File: config.mk
export PLATFORM = ihp-sg13g2
export DESIGN_NAME = mc_ctrl
export DESIGN_NICKNAME = d
export VERILOG_FILES = /design/src/rtl/mc_ctrl.sv
export SDC_FILE = /design/constraint.sdc
export NUM_CORES = 1
export LEC_CHECK = 0
export BUFFER_PORTS_ARGS = -buffer_cell sg13g2_buf_1
export CAP_MARGIN = 20
export CORE_MARGIN = 25
export CORE_UTILIZATION = 35
export DETAILED_ROUTE_END_ITERATION = 8
export PLACE_DENSITY = 0.55
export SLEW_MARGIN = 0
export SYNTH_ARGS = -nofsm -noshare
export SYNTH_HDL_FRONTEND = slang
export SYNTH_SLANG_ARGS = --single-unit
File: constraint.sdc
create_clock -name clk -period 2.1 [get_ports clk]
set_input_delay 0.42 -clock clk [delete_from_list [all_inputs] [get_ports clk]]
set_output_delay 0.42 -clock clk [all_outputs]
set_load 0.05 [all_outputs]
File: src/rtl/mc_ctrl.sv
// Multi-cycle MIPS main controller: fetch/decode/execute/memory/write-back
// sequencing with a retired-instruction counter.
module mc_ctrl #(
   parameter int RETIRE_W = 32
) (
   input  logic                clk,
   input  logic                reset,
   input  logic [5:0]          opcode,
   input  logic [5:0]          funct,
   input  logic                zero,
   input  logic                mem_ready,
   output logic                pc_en,
   output logic [1:0]          pc_source,
   output logic                i_or_d,
   output logic                mem_read,
   output logic                mem_write,
   output logic                ir_write,
   output logic                reg_dst,
   output logic                mem_to_reg,
   output logic                reg_write,
   output logic                alu_src_a,
   output logic [1:0]          alu_src_b,
   output logic [1:0]          alu_op,
   output logic                ext_op,
   output logic                illegal,
   output logic [3:0]          state,
   output logic [RETIRE_W-1:0] retired
);

   typedef enum logic [3:0] {
      S_FETCH    = 4'd0,
      S_DECODE   = 4'd1,
      S_MEM_ADDR = 4'd2,
      S_MEM_RD   = 4'd3,
      S_MEM_WB   = 4'd4,
      S_MEM_WR   = 4'd5,
      S_R_EX     = 4'd6,
      S_R_WB     = 4'd7,
      S_BRANCH   = 4'd8,
      S_JUMP     = 4'd9,
      S_I_EX     = 4'd10,
      S_I_WB     = 4'd11
   } state_t;

   localparam logic [5:0] OP_R    = 6'b000000;
   localparam logic [5:0] OP_LW   = 6'b100011;
   localparam logic [5:0] OP_SW   = 6'b101011;
   localparam logic [5:0] OP_BEQ  = 6'b000100;
   localparam logic [5:0] OP_BNE  = 6'b000101;
   localparam logic [5:0] OP_J    = 6'b000010;
   localparam logic [5:0] OP_ADDI = 6'b001000;
   localparam logic [5:0] OP_ANDI = 6'b001100;
   localparam logic [5:0] OP_ORI  = 6'b001101;
   localparam logic [5:0] FN_JR   = 6'b001000;

   state_t cur;
   state_t nxt;
   logic   done;
   logic   sx;

   assign state = cur;

   always_comb begin
      sx = 1'b0;
      unique case (opcode)
         OP_LW, OP_SW, OP_BEQ, OP_BNE, OP_ADDI: sx = 1'b1;
         default: sx = 1'b0;
      endcase
   end

   always_comb begin
      pc_en      = 1'b0;
      pc_source  = 2'b00;
      i_or_d     = 1'b0;
      mem_read   = 1'b0;
      mem_write  = 1'b0;
      ir_write   = 1'b0;
      reg_dst    = 1'b0;
      mem_to_reg = 1'b0;
      reg_write  = 1'b0;
      alu_src_a  = 1'b0;
      alu_src_b  = 2'b00;
      alu_op     = 2'b00;
      ext_op     = sx;
      illegal    = 1'b0;
      nxt        = cur;
      done       = 1'b0;
      unique case (cur)
         S_FETCH: begin
            mem_read  = 1'b1;
            alu_src_b = 2'b01;
            ext_op    = 1'b1;
            if (mem_ready) begin
               ir_write = 1'b1;
               pc_en    = 1'b1;
               nxt      = S_DECODE;
            end
         end
         S_DECODE: begin
            alu_src_b = 2'b11;
            unique case (opcode)
               OP_R: begin
                  if (funct == FN_JR) begin
                     illegal = 1'b1;
                     nxt     = S_FETCH;
                  end else begin
                     nxt = S_R_EX;
                  end
               end
               OP_LW, OP_SW:             nxt = S_MEM_ADDR;
               OP_BEQ, OP_BNE:           nxt = S_BRANCH;
               OP_J:                     nxt = S_JUMP;
               OP_ADDI, OP_ANDI, OP_ORI: nxt = S_I_EX;
               default: begin
                  illegal = 1'b1;
                  nxt     = S_FETCH;
               end
            endcase
         end
         S_MEM_ADDR: begin
            alu_src_a = 1'b1;
            alu_src_b = 2'b10;
            nxt = (opcode == OP_SW) ? S_MEM_WR : S_MEM_RD;
         end
         S_MEM_RD: begin
            mem_read = 1'b1;
            i_or_d   = 1'b1;
            if (mem_ready) nxt = S_MEM_WB;
         end
         S_MEM_WB: begin
            reg_write  = 1'b1;
            mem_to_reg = 1'b1;
            nxt        = S_FETCH;
            done       = 1'b1;
         end
         S_MEM_WR: begin
            mem_write = 1'b1;
            i_or_d    = 1'b1;
            if (mem_ready) begin
               nxt  = S_FETCH;
               done = 1'b1;
            end
         end
         S_R_EX: begin
            alu_src_a = 1'b1;
            alu_op    = 2'b10;
            nxt       = S_R_WB;
         end
         S_R_WB: begin
            reg_write = 1'b1;
            reg_dst   = 1'b1;
            nxt       = S_FETCH;
            done      = 1'b1;
         end
         S_BRANCH: begin
            alu_src_a = 1'b1;
            alu_op    = 2'b01;
            pc_source = 2'b01;
            pc_en     = (opcode == OP_BNE) ? ~zero : zero;
            nxt       = S_FETCH;
            done      = 1'b1;
         end
         S_JUMP: begin
            pc_source = 2'b10;
            pc_en     = 1'b1;
            nxt       = S_FETCH;
            done      = 1'b1;
         end
         S_I_EX: begin
            alu_src_a = 1'b1;
            alu_src_b = 2'b10;
            alu_op    = (opcode == OP_ADDI) ? 2'b00 : 2'b11;
            nxt       = S_I_WB;
         end
         S_I_WB: begin
            reg_write = 1'b1;
            nxt       = S_FETCH;
            done      = 1'b1;
         end
         default: begin
            illegal = 1'b1;
            nxt     = S_FETCH;
         end
      endcase
      // Reset forces FETCH with every strobe but the fetch read held low
      if (reset) begin
         pc_en      = 1'b0;
         pc_source  = 2'b00;
         i_or_d     = 1'b0;
         mem_read   = 1'b1;
         mem_write  = 1'b0;
         ir_write   = 1'b0;
         reg_dst    = 1'b0;
         mem_to_reg = 1'b0;
         reg_write  = 1'b0;
         alu_src_a  = 1'b0;
         alu_src_b  = 2'b00;
         alu_op     = 2'b00;
         ext_op     = 1'b0;
         illegal    = 1'b0;
      end
   end

   always_ff @(posedge clk or posedge reset) begin
      if (reset) begin
         cur     <= S_FETCH;
         retired <= '0;
      end else begin
         cur <= nxt;
         if (done) retired <= retired + RETIRE_W'(1);
      end
   end

endmodule

After elaboration in Yosys (flattened, before gate mapping)
Cells that the tools add are included.
{"block": "word_totals", "register_bits": 36, "inputBits": 16, "out_inout_bits": 53, "wordCells": 84}
{"block": "classes", "add_sub_neg": 1, "n_eq_ne": 23, "muxes": 42, "bitwise_logic": 1, "n_reduce_logical": 15}
{"cell": "32-bit by 1-bit adder with 32-bit output, second input constant", "count": 1}
{"cell": "4-bit case mux with 7 select lines", "count": 1}
{"cell": "6-bit by 4-bit == test with 1-bit output, second input constant", "count": 4}
{"cell": "1-bit 2-to-1 mux", "count": 24}
{"cell": "4-bit case mux with 5 select lines", "count": 1}
{"cell": "4-bit by 3-bit == test with 1-bit output, second input constant", "count": 4}
{"cell": "4-bit == test, second input constant", "count": 4}
{"cell": "6-bit by 3-bit == test with 1-bit output, second input constant", "count": 2}
{"cell": "6-bit == test, second input constant", "count": 2}
{"cell": "4-bit 2-to-1 mux", "count": 3}
{"cell": "2-bit case mux with 3 select lines", "count": 2}
{"cell": "11-bit OR reduction", "count": 1}
{"cell": "2-bit OR reduction", "count": 5}
{"cell": "5-bit OR reduction", "count": 2}
{"cell": "4-bit by 2-bit == test with 1-bit output, second input constant", "count": 2}
{"cell": "2-bit 2-to-1 mux", "count": 4}
{"cell": "8-bit OR reduction", "count": 1}
{"cell": "6-bit by 2-bit == test with 1-bit output, second input constant", "count": 1}
{"cell": "6-bit zero test", "count": 1}
{"cell": "3-bit 2-to-1 mux", "count": 2}
{"cell": "2-bit inequality test, second input constant", "count": 3}
{"cell": "1-bit case mux with 2 select lines", "count": 3}
{"cell": "3-bit OR reduction", "count": 2}
{"cell": "4-bit by 1-bit == test with 1-bit output, second input constant", "count": 1}
{"cell": "other kinds (6)", "count": 6}

Logic depth before layout (Yosys ltp)
Gate-level depths: netlist of the first run.
{"block": "depth", "word_depth": 5, "ltp_mapped": 7, "ltp_nobuf": 5}

Worst setup path before layout of the first run
OpenSTA, ideal clock, no wires.
{"block": "synth_timing", "kind": "input -> output", "startpoint": "in reset", "endpoint": "out reg_dst", "t_arrival_ps": 1872, "required_ps": 1680, "setup_slack_ps": -192, "cell_stages": 4, "n_path_buf": 1, "cell_sequence": "buf_1 inv_1 nand2b_1 nor3_1"}
{"block": "synth_between", "elab_chain_cells": 1}
{"element": "start: declaration", "line_no": "7", "rtl": "input logic reset,"}
{"element": "1-bit 2-to-1 mux", "line_no": "186", "rtl": "if (reset) begin"}
{"element": "end: declaration", "line_no": "18", "rtl": "output logic reg_dst,"}
Every way passes these cells.

Worst setup path in the final report of the first run
{"block": "layout_timing", "startpoint": "reg cur[1], in the netlist state[1]", "endpoint": "out illegal"}
{"block": "layout_between", "elab_chain_cells": 4, "word_cells_on_any_way": 15, "classes_between": "eq/ne (11); mux (2); reduce/logical (2)"}
{"element": "start: declaration", "line_no": "56", "rtl": "state_t cur;"}
{"element": "start signal: assignment", "line_no": "209", "rtl": "cur <= nxt;"}
{"element": "4-bit by 3-bit == test with 1-bit output (tied with other cells)", "line_no": "88", "rtl": "unique case (cur)"}
{"element": "11-bit OR reduction (no source line)"}
{"element": "1-bit case mux with 2 select lines *", "line_no": "88"}
{"element": "1-bit 2-to-1 mux *", "line_no": "186"}
{"element": "end: declaration", "line_no": "25", "rtl": "output logic illegal,"}
Mark *: on every way between the ends. The rest lies on a longest branch, timed or not.

==> results of run 1 <==
[cells by family (layout without fill, tap and decap cells)]
family | after synthesis | count (layout) | synth area share
xor gates and xnor gates | 34 | 34 | 0.128
and+or+nand+nor | 116 | 116 | 0.280
buffers and inverters | 26 | 114 | 0.0516
AOI/OAI and AO/OA | 33 | 33 | 0.0840
DFF | 36 | 36 | 0.456
[per-layer routing]
layer | up-vias | global-route usage | wire length, µm
Metal1 | 1042 | - | -
Metal2 | 849 | 0.119 | 4310
Metal3 | 14 | 0.0837 | 3960
Metal4 | 0 | 0 | 47
Metal5 | - | 0 | 0
[sequential cells by signal, summed over array words and instances, names as in the netlist]
name and count:
retired 32, state 4
[worst max-delay path by stage]
stage	start	to	slack [ps]	depth (start not counted)
4_1_cts	state[1]	illegal	300	7
3_5_place_dp	opcode[4]	pc_en	370	6
2_1_floorplan	reset	reg_dst	130	4
3_3_place_gp	opcode[4]	pc_en	390	6
5_1_grt	state[1]	illegal	130	7
6_report	state[1]	illegal	290	7
[area by class of cell]
class | count | area (µm²) | area share
Multi-Input combinational cell | 183 | 1900 | 0.420
Sequential cell | 36 | 1760 | 0.390
Timing Repair Buffer | 85 | 617 | 0.136
Clock buffer | 9 | 131 | 0.0289
Inverter | 16 | 88.9 | 0.0197
Clock inverter | 4 | 21.8 | 0.00481
[cells in the mapped netlist, types with 5 or more instances]
cell	count	area (µm²)
a21oi_1	16	145
nor3_1	11	99.8
and3_1	6	76.2
xor2_1	9	131
o21ai_1	8	72.6
nor4_1	7	76.2
nand4_1	9	98.0
a22oi_1	5	54.2
inv_1	16	87.1
nand3_1	13	118
nand2b_1	8	72.6
nand2_1	19	138
buf_1	7	50.8
nor2b_1	5	45.4
nor2_1	24	174
dfrbpq_1	36	1760
xnor2_1	25	363
[stage by stage]
step	hold slack [ps]	power, mW
after floorplan	410	1.63
after global placement	268	1.79
after detailed placement	272	1.79
after CTS	285	2.12
after global routing	291	2.22
final	280	2.10
[worst register-to-register path, stage by stage (launching register included)]
cell and delay (ps):
dfrbpq_1 250, buf_1 190, nor2b_2 120, a22oi_1 130, nand4_1 320, nor4_1 260
xor2_1 140
[report_power, final]
| part | total [mW] | internal [mW] | switching [mW] |
|---|---|---|---|
| registers | 1.09 | 1.02 | 0.0659 |
| clock network | 0.324 | 0.163 | 0.161 |
| logic | 0.687 | 0.203 | 0.484 |
| total | 2.10 | 1.39 | 0.711 |
==> results.md, run 1 <==
- Status: finished clean
- Initial DRT Pass Iterations: 4
- Fmax: 0.553 GHz
- Worst clock skew: 6.67 ps
- Max-fanout violation count: 0
- P_leak: 396 nW
- Later-pin clock latency in the skew report: 230 ps
- Dpl ws: 366 ps
- Cells after synthesis: 245
- Final hold violation count: 0
- Setup violators final: 0
- DP HPWL: 6780 µm
- CTS tree: built
- Min Tclk post-route: 1810 ps
- # Post-CTS Setup Buffers: 0
- Clk pin slew, worst setup/hold paths: 40 ps
- Crit-path cells: buf_1 > nor2_1 > nand2b_1 > a221oi_1 > o21ai_1 > a21oi_1 > buf_1
- Critical-path maximum fanout: 7
- Post-Place Cells: 320
- First DRT Iteration DRCs: 101
- Peak supply drop: 9.31 mV
- Residual DRC: 0
- Pins Over Slew Limit: 0
- Worst Path Required: 1680 ps
- Post-synth top flop: dfrbpq_1
- Core area: 10700 µm²
- Post-CTS Hold Buffers: 0
- Mapped Nets: 261
- Pwr per Cell Area: 464 nW/µm²
- Post-route cell area: 4520 µm²
- Reg2Reg Setup Slack: 560 ps
- Well Taps: 0
- Post-Route Utilization: 0.424
- Fillers: 697
- Clock root cell: buf_4
- YS warnings: 1
- Fin Setup TNS: 0 ps
- Initial antenna violation count: 0
- Buffers on Ports: 68
- First-pass GRT wire length: 13300 µm
- Worst Hold Class: reg2reg
- CP peak stage delay: 240 ps
- WP buf/inv: 2
- Setup WS post-layout: 291 ps
- Period Utilization, post-route: 0.861
- Share of layout cells above drive strength 1: 0.0420
- Post-DP Area: 4370 µm²
- Worst reg2reg path depth: 6
- Hold endpoint: retired[31]
- Worst-margin pin slew: 340 ps
- Critical Path AT: 1390 ps
- Synth cell types: 29
- Die width: 155 µm
- Startpoint types: flip-flop
- Vias in the first global route: 2035
- Vias per cell: 5.72
- Total I/O pin count: 69
- Starting Density: 0.362
- Unrepaired setup endpoints after global routing: no
- Slowest cell on crit path: dfrbpq_1
- H-tree depth: 3
- CP dominant cell by count: buf_1
- Routed Antenna Nets: 0
- Synth-to-Final Area Change: 17.0%
- Worst r2r src: state[1]
- Fin nets: 347
- Die Height: 155 µm
- Overall routing resource usage: 0.0498
- Relative slew slack: 0.864
- WL final: 8310 µm
- Wire length per cell: 25.0 µm
- Total gr overflow: 0
- Synthesized area per cell: 15.8 µm²
- Row cnt: 27
- Post-Layout Cell Count: 333
- Commonest non-fill, non-tap cell in the layout: buf_1
- Resized cells post-CTS: 0
- Die area: 24000 µm²
- Kind of critical path: reg2out
- Critical Path Sink Type: primary output
- Worst hold path stage count: 1
- Clock buffer count from CTS: 9
- N_diodes: 0
- Routability cong.: 0.536
- CTS sink cnt: 36
- RR Endpoint: retired[23]
- Max_cap viols: 0
- Vias: 1905
- CTS max path bufs: 2
- CP delay by family, top: buffers and inverters
- Worst Min Path Start: retired[31]
- Most frequent cells in the layout: 85 x buf_1, 36 x dfrbpq_1, 25 x xnor2_1
- Seq/Total Area, Yosys: 0.456
- Area of the mapped netlist: 3860 µm²
- Synthesized flop and latch total: 36
- Pin count of the biggest net entering global routing: 9
(Power assumes the default switching activity.)
==> inputs of run 2 (changes only) <==
--- a/config.mk
+++ b/config.mk
@@ -10,7 +10,6 @@
 export CORE_MARGIN = 25
 export CORE_UTILIZATION = 35
 export DETAILED_ROUTE_END_ITERATION = 8
-export PLACE_DENSITY = 0.55
 export SLEW_MARGIN = 0
 export SYNTH_ARGS = -nofsm -noshare
 export SYNTH_HDL_FRONTEND = slang
==> run 2 against run 1 <==
Utilization is 0.068 points lower. Design area is 0.16% lower. Maximum frequency is 1.4% higher. Final cell count is 0.30% lower. Critical path depth is 1 lower. Register-to-register slack worse by 60 ps. First-iteration DRC count is 5.0% lower. Via count is 2.7% higher. Critical path type is now in2out. Critical endpoint is now ext_op. Largest power group unchanged.
==> results.md, run 2 (synthesized netlist as in run 1, its figures left out) <==
- Status: finished clean
- Internal Pwr Total: 1.39 mW (about the same)
- Startpoint types: primary input
- Max-fanout violation count: 0 (unchanged)
- Worst hold path stage count: 1 (unchanged)
- FF+latch area: 1760 µm² (unchanged)
- Vias: 1957 (+2.7%)
- Fin nets: 346 (-0.29%)
- First-pass GRT wire length: 13600 µm (+1.9%)
- CTS tree: built
- Kind of critical path: in2out
- Post-route cell area: 4520 µm² (-0.16%)
- Critical Path AT: 1360 ps (-30 ps)
- Most frequent cells in the layout: 84 x buf_1, 36 x dfrbpq_1, 25 x xnor2_1
- Worst reg2reg path depth: 6 (unchanged)
- Post-Layout Cell Count: 332 (-0.30%)
- WL final: 8690 µm (+4.5%)
- Logic pwr share: 0.331 (+0.003)
- Total gr overflow: 0 (unchanged)
- Die width: 155 µm (unchanged)
- Later-pin clock latency in the skew report: 220 ps (about the same)
- Relative slew slack: 0.856 (-0.00856)
- Hold WS: 285 ps (+4.22 ps)
- Routed Antenna Nets: 0 (unchanged)
- Post-DP Area: 4360 µm² (-0.17%)
- Max_cap viols: 0 (unchanged)
- Max reg flops: 32 (unchanged)
- Worst-margin pin slew: 362 ps (+21.5 ps)
- Setup WS post-layout: 316 ps (+24.8 ps)
- H-tree depth: 3 (unchanged)
- Clock power frac: 0.151 (-0.004)
- Dpl ws: 331 ps (-35.7 ps)
- CTS max path bufs: 2 (unchanged)
- Overall routing resource usage: 0.0504 (+0.000540)
- Net Sw Power: 718 µW (+0.96%)
- Fmax: 0.560 GHz (+1.4%)
- Well Taps: 0 (unchanged)
- RR Endpoint: retired[23]
- DP HPWL: 7090 µm (+4.6%)
- Vias per cell: 5.89 (+3.0%)
- Worst clock skew: 4.71 ps (-1.96 ps)
- Sw Ratio: 0.341 (+0.00208)
- Row cnt: 27 (unchanged)
- Starting Density: 0.362 (unchanged)
- Core area: 10700 µm² (unchanged)
- Wire length per cell: 26.2 µm (+4.8%)
- Initial DRT Pass Iterations: 5 (+1)
- Worst Min Path Start: retired[31]
- Worst Path Required: 1680 ps (about the same)
- Die area: 24000 µm² (unchanged)
- Post-Route Utilization: 0.423 (-0.000679)
- Peak supply drop: 4.67 mV (-50%)
- Share of layout cells above drive strength 1: 0.0422 (+0.000127)
- Pin count of the biggest net entering global routing: 9 (unchanged)
- Area of the multi-input gates: 1900 µm² (unchanged)
- Commonest non-fill, non-tap cell in the layout: buf_1
- Setup violators final: 0 (unchanged)
- Critical Path Sink Type: primary output
- Post-CTS Hold Buffers: 0 (unchanged)
- Synth-to-Final Area Change: 16.9%
- Residual DRC: 0 (unchanged)
- Vias in the first global route: 2096 (+3.0%)
- Sequential Power Share: 0.518 (about the same)
- Period Utilization, post-route: 0.850 (-0.0118)
- First DRT Iteration DRCs: 96 (-5.0%)
- Worst r2r src: state[2]
- Clock buffer count from CTS: 9 (unchanged)
- # Post-CTS Setup Buffers: 0 (unchanged)
- Final hold violation count: 0 (unchanged)
- Pins Over Slew Limit: 0 (unchanged)
- Total I/O pin count: 69 (unchanged)
- Clk pin slew, worst setup/hold paths: 40 ps (about the same)
- Resized cells post-CTS: 0 (unchanged)
- Fin Setup TNS: 0 ps (unchanged)
- Die Height: 155 µm (unchanged)
- Post-Place Cells: 319 (-0.31%)
- CTS sink cnt: 36 (unchanged)
- Critical-path maximum fanout: 6 (-1)
- P_leak: 395 nW (-0.13%)
- Unrepaired setup endpoints after global routing: no
- Buffers on Ports: 68 (unchanged)
- Fillers: 688 (-1.3%)
- Initial antenna violation count: 0 (unchanged)
- Hold endpoint: retired[31]
- Worst Hold Class: reg2reg
- Routability cong.: 0.552 (+2.9%)
- Reg2Reg Setup Slack: 500 ps (-60 ps)
- N_diodes: 0 (unchanged)
- Pwr per Cell Area: 466 nW/µm² (+0.51%)
- Total power: 2.10 mW (+0.34%)
- Clock root cell: buf_4
- Top reg by flops: retired
- Min Tclk post-route: 1780 ps (-24.8 ps)
-- run 2: final cells by class --
| class | count | area share |
|---|---|---|
| multi-input cells | 183 | 0.421 |
| flip-flops and latches | 36 | 0.391 |
| repair buffers | 84 | 0.135 |
| clock buffers | 9 | 0.0289 |
| inverters | 16 | 0.0197 |
| clock inverters | 4 | 0.00482 |
-- run 2: worst max-delay path by stage --
stage	from	to	slack, ps
2_1_floorplan	reset	reg_dst	130
3_3_place_gp	funct[4]	illegal	360
3_5_place_dp	opcode[2]	ext_op	330
4_1_cts	state[1]	illegal	320
5_1_grt	state[1]	illegal	180
6_report	opcode[2]	ext_op	320
-- run 2: worst max-delay path: stages --
cell	delay (ps)
buf_1	100
nand2b_1	150
nor4_1	280
nor2_1	100
a21oi_1	90
buf_1	230
-- run 2: metal layers --
metal / part of all wire / global-route usage / wire length, µm / vias up
Metal5: 0 / 0 / 0 / -
Metal3: 0.49 / 0.0867 / 4250 / 36
Metal1: - / - / - / 1038
Metal2: 0.49 / 0.118 / 4290 / 883
Metal4: 0.017 / 0 / 147 / 0
-- run 2: power by group through the flow --
| stage | sequential (mW) | clock (mW) | combinational [mW] |
|---|---|---|---|
| after floorplan | 1.19 | 0 | 0.440 |
| after global placement | 1.10 | 0 | 0.693 |
| after detailed placement | 1.10 | 0 | 0.697 |
| after CTS | 1.09 | 0.328 | 0.700 |
| after global routing | 1.10 | 0.358 | 0.754 |
| final | 1.09 | 0.317 | 0.696 |
